==> config.mk <==
export PLATFORM = asap7
export DESIGN_NAME = profile_configurator
export DESIGN_NICKNAME = d
export VERILOG_FILES = /design/src/rtl/profile_configurator_pkg.sv /design/src/rtl/spi_sync_shifter.sv /design/src/rtl/profile_configurator.sv
export SDC_FILE = /design/constraint.sdc
export NUM_CORES = 1
export LEC_CHECK = 0
export ABC_AREA = 1
export BUFFER_PORTS_ARGS = -buffer_cell BUFx2_ASAP7_75t_R
export CAP_MARGIN = 20
export CELL_PAD_IN_SITES_DETAIL_PLACEMENT = 0
export CELL_PAD_IN_SITES_GLOBAL_PLACEMENT = 1
export CORE_MARGIN = 2.5
export CORE_UTILIZATION = 49
export CORNER = WC
export DETAILED_ROUTE_END_ITERATION = 6
export GPL_ROUTABILITY_DRIVEN = 0
export PLACE_DENSITY = 0.86
export SLEW_MARGIN = 20
export SYNTH_ARGS = -nofsm -noshare
export SYNTH_HDL_FRONTEND = slang
export SYNTH_SLANG_ARGS = --single-unit
==> constraint.sdc <==
# times in ps, capacitances in fF
create_clock -name clk -period 785 [get_ports clk]
set_input_delay 0 -clock clk [delete_from_list [all_inputs] [get_ports clk]]
set_output_delay 0 -clock clk [all_outputs]
set_load 3 [all_outputs]
==> src/rtl/profile_configurator_pkg.sv <==
// Shared definitions for the SPI profile configurator: command byte layout,
// FSM state encoding and byte-count helpers.
package profile_configurator_pkg;

  localparam int unsigned CMD_BITS    = 8;
  localparam int unsigned CMD_RW      = 7;
  localparam int unsigned CMD_FIELD   = 6;
  localparam int unsigned CMD_IDX_MSB = 5;

  typedef enum logic [1:0] {
    IDLE = 2'd0,
    CMD  = 2'd1,
    DATA = 2'd2,
    DONE = 2'd3
  } cfg_state_t;

  // Bytes carrying a tuning word of m bits (m is a multiple of b).
  function automatic int unsigned word_bytes(input int unsigned m, input int unsigned b);
    return m / b;
  endfunction

  // Bytes carrying a phase offset of n bits, rounded up to whole bytes.
  function automatic int unsigned poff_bytes(input int unsigned n, input int unsigned b);
    return (n + b - 1) / b;
  endfunction

  // A command index addresses a real profile only below p.
  function automatic logic idx_valid(input logic [CMD_IDX_MSB:0] idx, input int unsigned p);
    return 32'(idx) < p;
  endfunction

endpackage

==> src/rtl/spi_sync_shifter.sv <==
// SPI front end running on the system clock: pin synchronisers, sclk/ss edge
// detection, receive bit counter and byte strobe, and (with
// PROFILE_READBACK_EN) the mode-0 miso shifter.
module spi_sync_shifter #(
  parameter int unsigned B = 8
) (
  input  logic         clk,
  input  logic         reset,
  input  logic         sclk,
  input  logic         mosi,
  input  logic         ss,
  output logic         ss_active,
  output logic         ss_fall,
  output logic         rx_valid,
  output logic [B-1:0] rx_byte
`ifdef PROFILE_READBACK_EN
  ,
  input  logic [B-1:0] tx_byte,
  output logic         tx_load,
  output logic         miso
`endif
);

  localparam int unsigned BW = (B > 1) ? $clog2(B) : 1;
  localparam logic [BW-1:0] LAST_BIT = BW'(B - 1);

  logic [1:0]    sclk_ff, mosi_ff, ss_ff;
  logic          sclk_d, ss_d;
  logic          sclk_s, mosi_s;
  logic          sclk_rise;
  logic [BW-1:0] bit_cnt;
  logic [B-2:0]  rx_sh;

  // Two-flop synchronisers plus one delay stage for edge detection.
  always_ff @(posedge clk) begin
    if (reset) begin
      sclk_ff <= '0;
      mosi_ff <= '0;
      ss_ff   <= '1;
      sclk_d  <= 1'b0;
      ss_d    <= 1'b1;
    end else begin
      sclk_ff <= {sclk_ff[0], sclk};
      mosi_ff <= {mosi_ff[0], mosi};
      ss_ff   <= {ss_ff[0], ss};
      sclk_d  <= sclk_ff[1];
      ss_d    <= ss_ff[1];
    end
  end

  assign sclk_s    = sclk_ff[1];
  assign mosi_s    = mosi_ff[1];
  assign ss_active = ~ss_ff[1];
  assign ss_fall   = ~ss_ff[1] & ss_d;
  assign sclk_rise = sclk_s & ~sclk_d & ss_active;

  // Receive shifter and bit counter; both restart whenever ss is inactive.
  always_ff @(posedge clk) begin
    if (reset || !ss_active) begin
      bit_cnt <= '0;
      rx_sh   <= '0;
    end else if (sclk_rise) begin
      rx_sh   <= rx_byte[B-2:0];
      bit_cnt <= (bit_cnt == LAST_BIT) ? '0 : bit_cnt + 1'b1;
    end
  end

  // Byte is presented in the same cycle its last bit is sampled.
  assign rx_byte  = {rx_sh, mosi_s};
  assign rx_valid = sclk_rise && (bit_cnt == LAST_BIT);

`ifdef PROFILE_READBACK_EN
  logic         sclk_fall;
  logic [B-1:0] tx_sh;

  assign sclk_fall = ~sclk_s & sclk_d & ss_active;
  // The first falling edge of each byte (counter back at zero) loads a new byte.
  assign tx_load   = sclk_fall && (bit_cnt == '0);

  // Mode-0 transmit: miso changes only on sclk falling edges, MSB first.
  always_ff @(posedge clk) begin
    if (reset || !ss_active) begin
      tx_sh <= '0;
      miso  <= 1'b0;
    end else if (tx_load) begin
      miso  <= tx_byte[B-1];
      tx_sh <= {tx_byte[B-2:0], 1'b0};
    end else if (sclk_fall) begin
      miso  <= tx_sh[B-1];
      tx_sh <= {tx_sh[B-2:0], 1'b0};
    end
  end
`endif

endmodule

==> src/rtl/profile_configurator.sv <==
// Multi-profile DDS configuration store programmed over SPI. The profile
// selected by prof_sel drives word/poff with a one-cycle load strobe.
// Optional read-back path is built only when PROFILE_READBACK_EN is defined.
module profile_configurator
  import profile_configurator_pkg::*;
#(
  parameter int unsigned M = 48,
  parameter int unsigned N = 14,
  parameter int unsigned B = 8,
  parameter int unsigned P = 4
) (
  input  logic                 clk,
  input  logic                 reset,
  input  logic                 sclk,
  input  logic                 mosi,
  input  logic                 ss,
  output logic                 miso,
  input  logic [$clog2(P)-1:0] prof_sel,
  output logic [M-1:0]         word,
  output logic [N-1:0]         poff,
  output logic                 load,
  output logic                 busy
);

  localparam int unsigned IW       = $clog2(P);
  localparam int unsigned WB       = word_bytes(M, B);
  localparam int unsigned PB       = poff_bytes(N, B);
  localparam int unsigned CW       = (WB > 1) ? $clog2(WB) : 1;
  localparam logic [CW-1:0] LAST_W = CW'(WB - 1);
  localparam logic [CW-1:0] LAST_P = CW'(PB - 1);
  // Bytes shift in from the top, so a short phase-offset field ends up here.
  localparam int unsigned POFF_LSB = M - PB * B;

  cfg_state_t            state_q, state_d;
  logic [CMD_BITS-1:0]   cmd_q;
  logic [CW-1:0]         byte_cnt;
  logic [M-1:0]          shadow;
  logic [M-1:0]          wr_data;
  logic [M-1:0]          word_mem [P];
  logic [N-1:0]          poff_mem [P];
  logic [IW-1:0]         sel_q;
  logic                  init_q;

  logic                  ss_active, ss_fall, rx_valid;
  logic [B-1:0]          rx_byte;

  logic                  cmd_wr, cmd_field, cmd_ok, last_byte, commit, hit, upd;
  logic [IW-1:0]         tgt;
  logic [M-1:0]          word_nx;
  logic [N-1:0]          poff_nx;

`ifdef PROFILE_READBACK_EN
  logic [B-1:0]          tx_byte;
  logic                  tx_load;
  logic [M-1:0]          snap;
  logic [CMD_IDX_MSB:0]  rd_idx;
`endif

  spi_sync_shifter #(
    .B (B)
  ) u_spi (
    .clk       (clk),
    .reset     (reset),
    .sclk      (sclk),
    .mosi      (mosi),
    .ss        (ss),
    .ss_active (ss_active),
    .ss_fall   (ss_fall),
    .rx_valid  (rx_valid),
    .rx_byte   (rx_byte)
`ifdef PROFILE_READBACK_EN
    ,
    .tx_byte   (tx_byte),
    .tx_load   (tx_load),
    .miso      (miso)
`endif
  );

  assign cmd_wr    = cmd_q[CMD_RW];
  assign cmd_field = cmd_q[CMD_FIELD];
  assign cmd_ok    = idx_valid(cmd_q[CMD_IDX_MSB:0], P);
  assign tgt       = cmd_q[IW-1:0];
  assign last_byte = (byte_cnt == (cmd_field ? LAST_P : LAST_W));
  // Shadow with the final byte merged in, so the commit is a single-cycle write.
  assign wr_data   = {rx_byte, shadow[M-1:B]};
  assign commit    = (state_q == DATA) && rx_valid && last_byte && cmd_wr && cmd_ok;
  assign busy      = (state_q != IDLE);

  // FSM state register.
  always_ff @(posedge clk) begin
    if (reset) state_q <= IDLE;
    else       state_q <= state_d;
  end

  // Next-state logic; ss going inactive overrides every state.
  always_comb begin
    state_d = state_q;
    case (state_q)
      IDLE: if (ss_fall) state_d = CMD;
      CMD: begin
        if (rx_valid) begin
`ifdef PROFILE_READBACK_EN
          state_d = DATA;
`else
          state_d = rx_byte[CMD_RW] ? DATA : DONE;
`endif
        end
      end
      DATA: if (rx_valid && last_byte) state_d = DONE;
      DONE: state_d = DONE;
      default: state_d = IDLE;
    endcase
    if (!ss_active) state_d = IDLE;
  end

  // Command latch, byte counter and write shadow.
  always_ff @(posedge clk) begin
    if (reset || !ss_active) begin
      cmd_q    <= '0;
      byte_cnt <= '0;
      shadow   <= '0;
    end else if (rx_valid) begin
      case (state_q)
        CMD: begin
          cmd_q    <= rx_byte[CMD_BITS-1:0];
          byte_cnt <= '0;
          shadow   <= '0;
        end
        DATA: begin
          shadow   <= wr_data;
          byte_cnt <= byte_cnt + 1'b1;
        end
        default: ;
      endcase
    end
  end

  // Profile storage; only a completed, in-range write touches it.
  always_ff @(posedge clk) begin
    if (reset) begin
      for (int unsigned i = 0; i < P; i++) begin
        word_mem[i] <= '0;
        poff_mem[i] <= '0;
      end
    end else if (commit) begin
      if (cmd_field) poff_mem[tgt] <= wr_data[POFF_LSB +: N];
      else           word_mem[tgt] <= wr_data;
    end
  end

  // Newest values for the selected profile, bypassing a same-cycle commit.
  always_comb begin
    hit     = commit && (tgt == prof_sel);
    upd     = (prof_sel != sel_q) || hit;
    word_nx = '0;
    poff_nx = '0;
    if (32'(prof_sel) < P) begin
      word_nx = word_mem[prof_sel];
      poff_nx = poff_mem[prof_sel];
    end
    if (hit && !cmd_field) word_nx = wr_data;
    if (hit && cmd_field)  poff_nx = wr_data[POFF_LSB +: N];
  end

  // Registered output path; the first cycle out of reset only tracks prof_sel.
  always_ff @(posedge clk) begin
    if (reset) begin
      word   <= '0;
      poff   <= '0;
      load   <= 1'b0;
      sel_q  <= '0;
      init_q <= 1'b1;
    end else begin
      sel_q  <= prof_sel;
      init_q <= 1'b0;
      load   <= upd && !init_q;
      if (upd || init_q) begin
        word <= word_nx;
        poff <= poff_nx;
      end
    end
  end

`ifdef PROFILE_READBACK_EN
  assign rd_idx  = rx_byte[CMD_IDX_MSB:0];
  assign tx_byte = (state_q == DATA && !cmd_wr) ? snap[B-1:0] : '0;

  // Read snapshot taken at the end of CMD, consumed one byte per tx_load.
  always_ff @(posedge clk) begin
    if (reset) begin
      snap <= '0;
    end else if (state_q == CMD && rx_valid) begin
      if (!idx_valid(rd_idx, P))      snap <= '0;
      else if (rx_byte[CMD_FIELD])    snap <= M'(poff_mem[rd_idx[IW-1:0]]);
      else                            snap <= word_mem[rd_idx[IW-1:0]];
    end else if (tx_load) begin
      snap <= snap >> B;
    end
  end
`else
  assign miso = 1'b0;
`endif

endmodule

# Yosys cells after proc, flatten, opt, wreduce, memory -nomap -nowiden
# Memory sizes are Yosys's and may differ from the RTL's. A register that Yosys moved wholly into a read port is not among the register bits.
# Cells that the tools add are included.
# Widths: inputs -> output; s select.
dict set report word_totals {
  wordCells 80
  register_bits 83
  out_inout_bits 65
  mem_count 2
  mem_bits_rw 248
}
# memory words width rd rd_clocked_by_memory_dff wr line_no
set mem_list {}
lappend mem_list {word_mem 4 48 1 1 4 profile_configurator.sv:39} ;# logic [M-1:0] word_mem [P];
lappend mem_list {poff_mem 4 14 1 1 4 profile_configurator.sv:40} ;# logic [N-1:0] poff_mem [P];
dict set report op_classes {
  n_bitwise 5
  eq_ne 10
  mux 25
  n_reduce_logical 21
  n_lt_le_gt_ge 1
  add_sub_neg 2
}
# op n
set op_table {}
lappend op_table {{$pmux 48 s2} 1}
lappend op_table {{$mux 48} 1}
lappend op_table {{$reduce_or 48->1} 1}
lappend op_table {{$mux 14} 1}
lappend op_table {{$reduce_or 14->1} 1}
lappend op_table {{$mux 1} 13}
lappend op_table {{$mux 2} 5}
lappend op_table {{$logic_and 1x1->1} 8}
lappend op_table {{$pmux 2 s4} 1}
lappend op_table {{$add 3x1->3 const B} 2}
lappend op_table {{$lt 6x3->1 const B} 1}
lappend op_table {{$mux 3} 2}
lappend op_table {{$pmux 3 s2} 1}
lappend op_table {{$eq 2x2->1 const B} 2}
lappend op_table {{$ne 2x2->1 const B} 2}
lappend op_table {{$reduce_and 2->1} 2}
lappend op_table {{$reduce_bool 2->1} 2}
lappend op_table {{$and 1x1->1} 3}
lappend op_table {{$eq 3x3->1} 1}
lappend op_table {{$eq 3x3->1 const B} 1}
lappend op_table {{$logic_or 1x1->1} 3}
lappend op_table {{$reduce_and 3->1} 1}
lappend op_table {{$eq 2x1->1 const B} 1}
lappend op_table {{$eq 2x2->1} 1}
lappend op_table {{6 further kinds} 7}

# Longest topological paths before layout
# Gate-level depths: netlist of run 1.
dict set report logic_depth {
  ltp_word 13
  depth_mapped 12
  ltp_nobuf 10
}

# Modules after synthesis
# From an unflattened synthesis of run 1, not the netlist that was laid out.
dict set report unflattened {
  hier_cells 2137
  area_unflattened_um2 287.007
}
# module area_per_inst_um2 cells_each n_inst
set by_module_without_submodules {}
lappend by_module_without_submodules {profile_configurator 275.591 2054 1}
lappend by_module_without_submodules {spi_sync_shifter 11.416 83 1}

# Worst setup path before layout of run 1
# No wires, ideal clock.
dict set report synth_path {
  path_type {reg-to-reg}
  from {register u_spi.sclk_ff[1]}
  to {memory word_mem[0][27]}
  path_stages_with_launch 13
  arrival_time_ps 484.8
  period_less_slack_ps 514.7
  n_path_buf 2
  slack_ps 270.3
  path_cell_list {DFFHQNx1 INVx2 NAND3x2 NOR2x2 NAND2x2 NOR2x1 NAND2x2 NOR2x2 INVx2 OAI21x1 BUFx3 BUFx6f OAI21x1}
}
# item line_no
set synth_lines {}
lappend synth_lines {{start, declared} spi_sync_shifter.sv:27} ;# logic [1:0] sclk_ff, mosi_ff, ss_ff;
lappend synth_lines {{start signal, assigned} spi_sync_shifter.sv:43} ;# sclk_ff <= {sclk_ff[0], sclk};
lappend synth_lines {{end, declared} profile_configurator.sv:39}

# Worst setup path after layout of run 1
dict set report layout_path {
  from {register u_spi.ss_ff[1]}
  to {register word[19], read port of word_mem}
}
dict set report layout_between {
  elab_chain_cells 10
}
# item line_no
set layout_lines {}
lappend layout_lines {{start, declared} spi_sync_shifter.sv:27}
lappend layout_lines {{start signal, assigned} spi_sync_shifter.sv:45} ;# ss_ff <= {ss_ff[0], ss};
lappend layout_lines {{$not 1->1} spi_sync_shifter.sv:53} ;# assign ss_active = ~ss_ff[1];
lappend layout_lines {{$and 1x1->1} spi_sync_shifter.sv:55} ;# assign sclk_rise = sclk_s & ~sclk_d & ss_active;
lappend layout_lines {{$logic_and 1x1->1} spi_sync_shifter.sv:70} ;# assign rx_valid = sclk_rise && (bit_cnt == LAST_BIT);
lappend layout_lines {{$logic_and 1x1->1 (4 in series)} profile_configurator.sv:86} ;# assign commit = (state_q == DATA) && rx_valid && last_byte && cmd_wr && cmd_ok;
lappend layout_lines {{$logic_and 1x1->1} profile_configurator.sv:153} ;# hit = commit && (tgt == prof_sel);
lappend layout_lines {{$logic_or 1x1->1} profile_configurator.sv:154} ;# upd = (prof_sel != sel_q) || hit;
lappend layout_lines {{$logic_or 1x1->1} profile_configurator.sv:177} ;# if (upd || init_q) begin
lappend layout_lines {{end, declared} profile_configurator.sv:19} ;# output logic [M-1:0] word,
# Every way passes these cells.
# A chain may end at the register's enable or synchronous reset.

==> results of run 1 <==
power breakdown:
group / total, mW / internal, mW / switching, mW
Clock: 0.353 / 0.191 / 0.162
Sequential: 0.469 / 0.466 / 0.00206
Combinational: 0.0990 / 0.0337 / 0.0629
Total: 0.921 / 0.691 / 0.227
layer usage:
layer  part of all wire, %  vias to the layer above  routed length, um
M1                       -                     7058                  -
M3                      51                     1212               3347
M4                      11                      128                706
M7                       0                        -                  0
M2                      37                    10680               2426
M6                       0                        0                  0
M5                     2.2                        0                145
registers in the layout (all words and copies together) (netlist names):
signal,flops
u_spi.mosi_ff,2
poff,14
u_spi.sclk_ff,2
word_mem,192
cmd_q,8
u_spi.sclk_d,1
u_spi.ss_ff,2
shadow,40
load,1
u_spi.ss_d,1
init_q,1
word,48
poff_mem,56
u_spi.bit_cnt,3
sel_q,2
byte_cnt,3
u_spi.rx_sh,7
state_q,2
critical path: stages (launching register included):
cell and delay [ps]:
DFFHQNx1 108, NAND2x1 44, NOR2x1 51, NAND2x1 39
NOR2x1 43, NAND3x1 72, BUFx3 125, NOR3x1 68
AOI21x1 31, AOI21x1 20
cells by family after synthesis:
family / share of synthesized area (%)
XOR/XNOR: 0.2818
buffers and inverters: 8.055
other: 0.01537
flip-flops: 39.46
AND/OR/NAND/NOR: 25.67
AO/OA/AOI/OAI: 26.52
worst max-delay path by stage:
stage,startpoint,endpoint,slack [ps],depth (start not counted)
6_report,u_spi.ss_ff[1],word[19],141,9
5_1_grt,u_spi.ss_ff[1],word_mem[3][12],119,9
4_1_cts,u_spi.ss_ff[1],word_mem[3][34],153,9
3_5_place_dp,u_spi.ss_ff[1],word[34],165,9
3_3_place_gp,u_spi.ss_ff[1],word_mem[3][34],180,9
2_1_floorplan,u_spi.sclk_ff[1],word_mem[0][27],270,12
cells in the final DEF (no fill, tap or decap), drive strengths merged:
cell,n
OR3,49
AOI21,131
INV,193
OR2,1
NAND3,100
NOR3,51
OAI22,28
AND2,42
AO32,48
AO21,103
TIELO,1
OA211,3
NOR2,82
AND4,1
AND3,7
BUF,185
OA21,74
OAI21,288
XOR2,1
NAND2,371
DFFHQN,385
XNOR2,4
area by class of cell:
class | count | area [um^2]
fillers | 2834 | 272.8
clock inverters | 5 | 0.4374
multi-input cells | 1384 | 149.3
repair buffers | 151 | 13.47
well taps | 176 | 5.132
clock buffers | 34 | 9.025
flip-flops and latches | 385 | 112.3
tie cells | 1 | 0.04374
inverters | 188 | 8.471
per-stage QoR:
stage                     cells  hold slack, ps  setup WS, ps
after floorplan            2146          -16.02         270.3
after global placement     2251           37.25         180.3
after detailed placement   2253           37.11         165.4
after CTS                  2312           14.14         153.3
after global routing       2324           15.72         119.1
final                      2324           20.16         140.5
==> metrics.txt, run 1 <==
grt peak-use layer M2; die footprint 846.6 um^2; worst reg2reg path endpoint word[19]; Area Overhead vs Synth 4.801%; top cells by area, synth DFFHQNx1 39%, OAI21x1 12%, NAND2x1 11%; clock skew 14.79 ps; Reg-to-Reg Start u_spi.ss_ff[1]; worst hold path startpoint prof_sel[1]; Worst-path clk slew 24 ps; post-synthesis sequential area ratio 39.46%; vias in the first global route 17,170; Highest Clock Rate about 1600 MHz; Clock Latency Late Sink between 100 and 150 ps; HP Class input pin to flop; largest net degree at the start of global routing 55; Total Nets Final about 2,100; hold_buf cts 20; Slew Limit Fails 0; DR vias approximately 19,000; final setup fails 0; First DRT Iteration DRCs 302; Mapped Nets approximately 2,200; Mapped Area between 200 and 300 um^2; syn_area_per_cell 0.1326 um^2; Worst setup EP type flop; ANT cells 0; share of layout cells above drive strength 1 15.41%; Max-cap violations 0; Slew @ Worst Pin roughly 260 ps; Worst setup SP type flop; DIE HEIGHT approximately 29 um; post-synth top area share 39.46%; post-CTS setup buffers 0; # rows 88; crit path DAT 762 ps; most numerous cell in the Yosys netlist DFFHQNx1; drt first pass iters 4; cells after synthesis 2,146; TritonCTS buffer count 23; WHS Endpoint word[23]; Bufs on Longest Clock Path 3; GR Util M3 19.46%; Area after DPL 284.8 um^2; Final Cycle Share 82.10%; Final ANT Viol Nets 0; Port Buf Inserts 70; Initial Util 49.83%; final hold viol count 0; M2 GRT Util 20.91%; clock sink total approximately 390; hold depth 6; I/O pins 72; gr usage total 9.095%; Core Area 571.0 um^2; outcome finished, final reports clean; unrepaired setup endpoints after global routing no; YS warnings 1; Finished Cell Area 298.2 um^2; Synth top cells by count 385 x DFFHQNx1, 368 x NAND2x1, 288 x OAI21x1; GR Util M4 1.884%; Async S/R FF share, synth 0%; CP Class flop to flop; CTS tree built; Tmin final approximately 640 ps; R2R setup slack 141 ps; Power per Cell Area just over 3000 nW/um^2; Synth Flop Type DFFHQNx1; synthesis-stage register bit count 385; cell taking the most area after synthesis DFFHQNx1; Sum Neg Setup Slack 0 ps; root buffer cell BUFx8; first-pass GRT wire length roughly 10000 um; Vias per Instance between 8 and 9; detailed-route DRC error count 0; Max IR drop VDD 1685 uV; Rel. slew slack approximately 20%; width of the die 29.10 um; gr ovfl total 0; crit path max fanout 24; CTS H-Tree Depth 1; total power a little over 0.9 mW; half-perimeter wire length after placement 4206 um; unique cell type count in the Yosys netlist 32; drt wl/cell 2.851 um; routed wire length 6626 um; Leakage 3512 nW; post-cts gate resize count 0; Worst Path Required 902 ps; R2R cell count 9; post-layout util 52.23%
Note: power is estimated with default switching activity, not from simulation.
==> run 2, diff against run 1 <==
--- a/config.mk
+++ b/config.mk
@@ -11,11 +11,11 @@
 export CELL_PAD_IN_SITES_DETAIL_PLACEMENT = 0
 export CELL_PAD_IN_SITES_GLOBAL_PLACEMENT = 1
 export CORE_MARGIN = 2.5
-export CORE_UTILIZATION = 49
+export CORE_UTILIZATION = 46
 export CORNER = WC
 export DETAILED_ROUTE_END_ITERATION = 6
 export GPL_ROUTABILITY_DRIVEN = 0
-export PLACE_DENSITY = 0.86
+export PLACE_DENSITY = 0.85
 export SLEW_MARGIN = 20
 export SYNTH_ARGS = -nofsm -noshare
 export SYNTH_HDL_FRONTEND = slang
==> constraint.sdc (replaced) <==
# times in ps, capacitances in fF
create_clock -name clk -period 530 [get_ports clk]
set_input_delay 0 -clock clk [delete_from_list [all_inputs] [get_ports clk]]
set_output_delay 0 -clock clk [all_outputs]
set_load 3 [all_outputs]
==> run 2 against run 1 <==
Effect of this change:
- sequential cell count is the same
- critical path depth rose by 1
- clock skew is 0.50 ps higher
- critical path type unchanged
==> metrics.txt, run 2 (synthesized netlist as in run 1, its figures left out) <==
vias in the first global route 17,220 (+0.33%); final setup fails 0 (unchanged); Initial Util 46.72% (-3.1 points); Switching Fraction 24.52% (-0.10 points); Final ANT Viol Nets 0 (unchanged); crit path max fanout 30 (+25%); half-perimeter wire length after placement 4421 um (+5.1%); ANT cells 0 (unchanged); clock skew 15.28 ps (+0.4958 ps); Max-cap violations 0 (unchanged); first-pass GRT wire length 9908 um (-0.69%); root buffer cell BUFx8; largest registers word_mem (192), poff_mem (56), word (48); Power per Cell Area 4542 nW/um^2 (+47%); CP cell instances NAND2x1, NOR2x1, NAND2x1, NOR2x1, NAND2x2, NOR2x2, BUFx12f, BUFx12f, NAND3x2, OAI21x1; worst reg2reg path endpoint word_mem[0][1]; Core Area 609.0 um^2 (+6.7%); detailed-route DRC error count 0 (unchanged); Comb pwr share 10.4% (-0.3 points); most frequent cells in the layout 384 x DFFHQNx1, 368 x NAND2x1, 288 x OAI21x1; total power 1.394 mW (+51%); drt first pass iters 4 (unchanged); I/O pins 72 (unchanged); Area Overhead vs Synth 7.830%; CP top delay family simple AND/OR/NAND/NOR gates; Final Cycle Share 98.14% (+16 points); Worst Path Required 652 ps (-251 ps); DR vias 18,830 (-1.3%); Bufs on Longest Clock Path 3 (unchanged); DIE HEIGHT 29.87 um (+2.7%); share of layout cells above drive strength 1 18.39% (+3.0 points); Rel. slew slack 12.83% (-7.1 points); Critical Path Sink word_mem[0][1]; TritonCTS buffer count 23 (unchanged); outcome finished, final reports clean; Max IR drop VDD 2809 uV (+67%); WP buf/inv 2 (+1); # rows 91 (+3.4%); Clock power frac 39.7% (+1.4 points); M4 wire length 667 um (-5.5%); HP Class input pin to flop; cell at the slowest stage of the critical path DFFHQNx1; Clock Latency Late Sink 135 ps (about the same); crit path DAT 642 ps (-120 ps); Sum Neg Setup Slack 0 ps (unchanged); Worst-path clk slew 24 ps (about the same); gr ovfl total 0 (unchanged); sequential cell fraction of total power 49.8% (-1.1 points); M3 WL 3319 um (-0.84%); gr usage total 8.590% (-0.51 points); width of the die 29.87 um (+2.7%); Reg-to-Reg Start state_q[0]; commonest non-fill, non-tap cell in the layout DFFHQNx1; clock sink total 385 (unchanged); First DRT Iteration DRCs 320 (+6.0%); CTS H-Tree Depth 1 (unchanged); max reg flops 192 (unchanged); cell-internal power 1.048 mW (+52%); Slew @ Worst Pin 278.9 ps (+22.79 ps); Worst setup SP type flop; P_sw 0.3417 mW (+51%); Total Nets Final 2,188 (+2.2%); wire length on M2 2453 um (+1.1%); Worst setup EP type flop; die footprint 892.2 um^2 (+5.4%); Port Buf Inserts 70 (unchanged); routed wire length 6570 um (-0.85%); launch point of the worst path state_q[0]; final hold viol count 0 (unchanged); CP Class flop to flop; FILL cells 2,948 (+4.0%); Max stage delay on crit path 98 ps (-27 ps); Vias per Instance 7.913 (-3.6%); Tmin final 520.1 ps (-124.4 ps); Biggest register word_mem; Slew Limit Fails 0 (unchanged); Highest Clock Rate 1923 MHz (+24%); drt wl/cell 2.762 um (-3.1%); WP depth 10 (+1); unrepaired setup endpoints after global routing yes; CTS tree built; largest net degree at the start of global routing 65 (+18%); Leakage 3694 nW (+5.2%); R2R setup slack 10 ps (-131 ps); R2R cell count 10 (+1)
[run 2: cell types whose count changed in the layout (fill, tap and decap cells not counted), moves of 2 or more]
cell,previous run,this run
BUFx3,18,29
BUFx4f,6,3
NAND3x2,1,23
BUFx6f,6,25
NAND3x1,99,77
BUFx2,109,129
BUFx5,6,8
BUFx10,9,4
BUFx24,1,4
[run 2: metal layers]
metal | GRT usage, % | part of all wire, % | vias to the layer above
M5 | 1.273 | 2.0 | 0
M7 | 0 | 0 | -
M1 | - | - | 7136
M3 | 18.23 | 51 | 1035
M4 | 1.880 | 10 | 118
M6 | 0 | 0 | 0
M2 | 19.98 | 37 | 10540
[run 2: power groups by stage]
stage                     clock network (mW)  registers, mW  logic [mW]
after floorplan                            0          0.717       0.114
after global placement                     0          0.718       0.143
after detailed placement                   0          0.718       0.143
after CTS                              0.555          0.695       0.146
after global routing                   0.576          0.694       0.153
final                                  0.554          0.694       0.145
[run 2: cell type report]
cell class	count	area, um^2	share of cell area (%)
tie	1	0.04374	0.01426
sequential	385	112.3	36.60
tap	182	5.307	1.730
timing repair buffer	198	18.12	5.907
inverter	188	8.486	2.766
multi-input combinational	1384	152.3	49.63
clock inverter	8	0.7290	0.2376
clock buffer	33	9.564	3.117
[run 2: worst register-to-register path, delay by kind of cell, from the launching register on]
family	cells	stage delay [ps]
DFF	1	98
and+or+nand+nor	7	298
buffers and inverters	2	86
AOI/OAI and AO/OA	1	25
[run 2: through the flow]
stage          cell area [um^2]  hold slack [ps]  setup WS, ps  std cells  util [%]
3_3_place_gp              290.1            36.93         16.90       2305     47.64
2_1_floorplan             284.5           -16.02         15.27       2146         -
3_5_place_dp              290.7            37.06         9.192       2307     47.74
6_report                  306.8            3.667         9.853       2379     50.38
5_1_grt                   306.8            1.420        -3.522       2379     50.38
4_1_cts                   302.7            1.285         2.080       2370     49.70
[run 2: how the worst min path moves through the flow]
stage | cells past startpoint | endpoint | slack, ps | start
floorplan | 0 | init_q | -16 | reset
global placement | 2 | u_spi.sclk_ff[0] | 37 | sclk
detailed placement | 2 | u_spi.sclk_ff[0] | 37 | sclk
CTS | 3 | init_q | 1 | reset
global route | 3 | init_q | 1 | reset
finish | 3 | init_q | 4 | reset
[run 2: repair_timing]
item                                    4_1_cts  5_1_grt
endpoints found under the setup margin       15      182
setup buffers                                 1        9
hold endpoints to repair                     37        0
gates resized for setup                       2       38
pin swaps                                     0        7
hold buffers                                 21        0
==> run 3, diff against run 2 <==
--- a/config.mk
+++ b/config.mk
@@ -11,11 +11,11 @@
 export CELL_PAD_IN_SITES_DETAIL_PLACEMENT = 0
 export CELL_PAD_IN_SITES_GLOBAL_PLACEMENT = 1
 export CORE_MARGIN = 2.5
-export CORE_UTILIZATION = 46
+export CORE_UTILIZATION = 49
 export CORNER = WC
 export DETAILED_ROUTE_END_ITERATION = 6
 export GPL_ROUTABILITY_DRIVEN = 0
-export PLACE_DENSITY = 0.85
+export PLACE_DENSITY = 0.79
 export SLEW_MARGIN = 20
 export SYNTH_ARGS = -nofsm -noshare
 export SYNTH_HDL_FRONTEND = slang
==> constraint.sdc (replaced) <==
# times in ps, capacitances in fF
create_clock -name clk -period 491 [get_ports clk]
set_input_delay 0 -clock clk [delete_from_list [all_inputs] [get_ports clk]]
set_output_delay 0 -clock clk [all_outputs]
set_load 3 [all_outputs]
==> run 3 against run 2 <==
Effect of this change:
- sequential cell count unchanged
- combinational power grew 10%
- non-clock buffer count is 20 higher
- clock power is essentially flat
- die area fell by 5.1%
- final area fell by 0.29%
- first-iteration DRC count grew 8.4%
- critical endpoint is now word_mem[1][10]
- largest cell class unchanged
==> metrics.txt, run 3 (synthesized netlist as in run 1, its figures left out) <==
clock skew 14.67 ps (-0.6069 ps); post-layout util 53.58% (+3.2 points); Final Cycle Share 99.01% (+0.87 points); HP Class input pin to flop; Area Overhead vs Synth 7.512%; share of layout cells above drive strength 1 18.20% (-0.19 points); CTS H-Tree Depth 1 (unchanged); Max IR drop VDD 2583 uV (-8.1%); Highest Clock Rate 2057 MHz (+7.0%); First DRT Iteration DRCs 347 (+8.4%); final hold viol count 0 (unchanged); Power per Cell Area 4774 nW/um^2 (+5.1%); non-filler cells, final 2,390 (+0.46%); drt wl/cell 2.674 um (-3.2%); Bufs on Longest Clock Path 3 (unchanged); max reg flops 192 (unchanged); Worst setup EP type flop; unrepaired setup endpoints after global routing yes; ANT cells 0 (unchanged); gr ovfl total 0 (unchanged); width of the die 29.10 um (-2.6%); Tmin final 486.1 ps (-34.03 ps); crit path max fanout 45 (+50%); Vias per Instance 7.807 (-1.3%); die footprint 846.6 um^2 (-5.1%); Worst Path Required 594 ps (-58 ps); root buffer cell BUFx8; Biggest register word_mem; Slew Limit Fails 0 (unchanged); CP Class flop to flop; Port Buf Inserts 70 (unchanged); Rel. slew slack 28.37% (+16 points); Total Nets Final 2,208 (+0.91%); vias in the first global route 17,110 (-0.64%); drt first pass iters 4 (unchanged); FILL cells 2,873 (-2.5%); M3 WL 3139 um (-5.4%); outcome finished, final reports clean; half-perimeter wire length after placement 4489 um (+1.5%); Final ANT Viol Nets 0 (unchanged); cell at the slowest stage of the critical path BUFx5; CP dominant cell by count OAI21x1; largest registers word_mem (192), poff_mem (56), word (48); M4 wire length 598 um (-10%); post-placement cell count 2,323 (+0.69%); DIE HEIGHT 29.10 um (-2.6%); CTS tree built; # rows 88 (-3.3%); DR vias 18,660 (-0.89%); Initial Util 49.83% (+3.1 points); most frequent cells in the layout 384 x DFFHQNx1, 367 x NAND2x1, 288 x OAI21x1; Worst setup SP type flop; Max-cap violations 0 (unchanged); Leakage 3738 nW (+1.2%); CP cell instances BUFx2, BUFx5, OAI21x1, BUFx10, OAI21x1; Slew @ Worst Pin 229.2 ps (-49.73 ps); I/O pins 72 (unchanged); first-pass GRT wire length 9749 um (-1.6%); Worst-path clk slew 23 ps (about the same); wire length on M2 2534 um (+3.3%); final setup fails 0 (unchanged); Core Area 571.0 um^2 (-6.2%); largest net degree at the start of global routing 64 (-1.5%); commonest non-fill, non-tap cell in the layout DFFHQNx1; Max stage delay on crit path 130 ps (+31 ps); gr usage total 8.812% (+0.22 points); Clock Latency Late Sink 136 ps (about the same); detailed-route DRC error count 0 (unchanged); clock sink total 385 (unchanged); routed wire length 6392 um (-2.7%); TritonCTS buffer count 23 (unchanged); crit path DAT 589 ps (-53 ps)
==> run 3: cell count changes in the layout (fill, tap and decap cells not counted), moves of 2 or more <==
cell and delta:
NAND3x2 -22, INVx5 -2, BUFx10 +2, NAND3x1 +22, BUFx6f +12, NOR2x1 -3
BUFx4f +5, BUFx5 -3, BUFx3 -3, INVx6 -2, BUFx2 +7, BUFx12f +2
NOR2x2 +3, BUFx24 -2
==> run 3: power breakdown <==
| part | switching (mW) | internal [mW] |
|---|---|---|
| Sequential | 0.00322 | 0.746 |
| Clock | 0.257 | 0.294 |
| Combinational | 0.100 | 0.0568 |
| Total | 0.360 | 1.10 |
==> run 3: path summary, 6_finish.rpt <==
path / startpoint / slack (ps) / to / cells past startpoint
hold / removal: ss / 7 / u_spi.ss_ff[0] / 6
hold reg to reg: u_spi.ss_ff[0] / 72 / u_spi.ss_ff[1] / 1
setup / recovery: cmd_q[0] / 5 / word_mem[1][10] / 5
setup reg to reg: cmd_q[0] / 5 / word_mem[1][10] / 5
==> run 3: stage by stage <==
step,cell area (um^2),hold slack [ps],worst slack [ps],total power [mW],setup TNS (ps)
final,305.9,7.372,4.879,1.460,0
after detailed placement,292.6,37.20,-8.807,0.9308,-198.3
after global routing,305.9,6.745,-12.00,1.494,-350.9
after global placement,292.6,36.78,-4.296,0.9299,-44.26
after floorplan,285.8,-16.02,-19.04,0.8993,-1160
after CTS,303.5,3.584,2.392,1.464,0
==> run 3: critical path, delay by kind of cell (launching register included) <==
kind	cells	cell delay, ps
DFF	1	94
buffers and inverters	3	264
AOI/OAI and AO/OA	2	76
==> run 3: what timing repair did <==
action	in CTS	in global routing
endpoints found under the hold margin	30	0
hold buffers	19	0
endpoints found under the setup margin	110	220
pin swaps	1	5
gates cloned	0	1
setup buffers	3	4
gates resized for setup	5	42
==> run 3: metal layers <==
metal  global-route usage [%]  part of all wire [%]
M5                      1.116                   1.9
M6                          0                     0
M4                      2.225                   9.4
M7                          0                     0
M3                      18.15                    49
M2                      21.02                    40
==> run 3: area by class of cell <==
type                       count  area, um^2  share of cell area [%]
clock buffer                  33       8.661                   2.831
tie                            1     0.04374                 0.01430
tap                          176       5.132                   1.678
multi-input combinational   1384       149.6                   48.91
clock inverter                 5      0.5103                  0.1668
sequential                   385       112.3                   36.71
timing repair buffer         218       21.17                   6.921
inverter                     188       8.486                   2.774
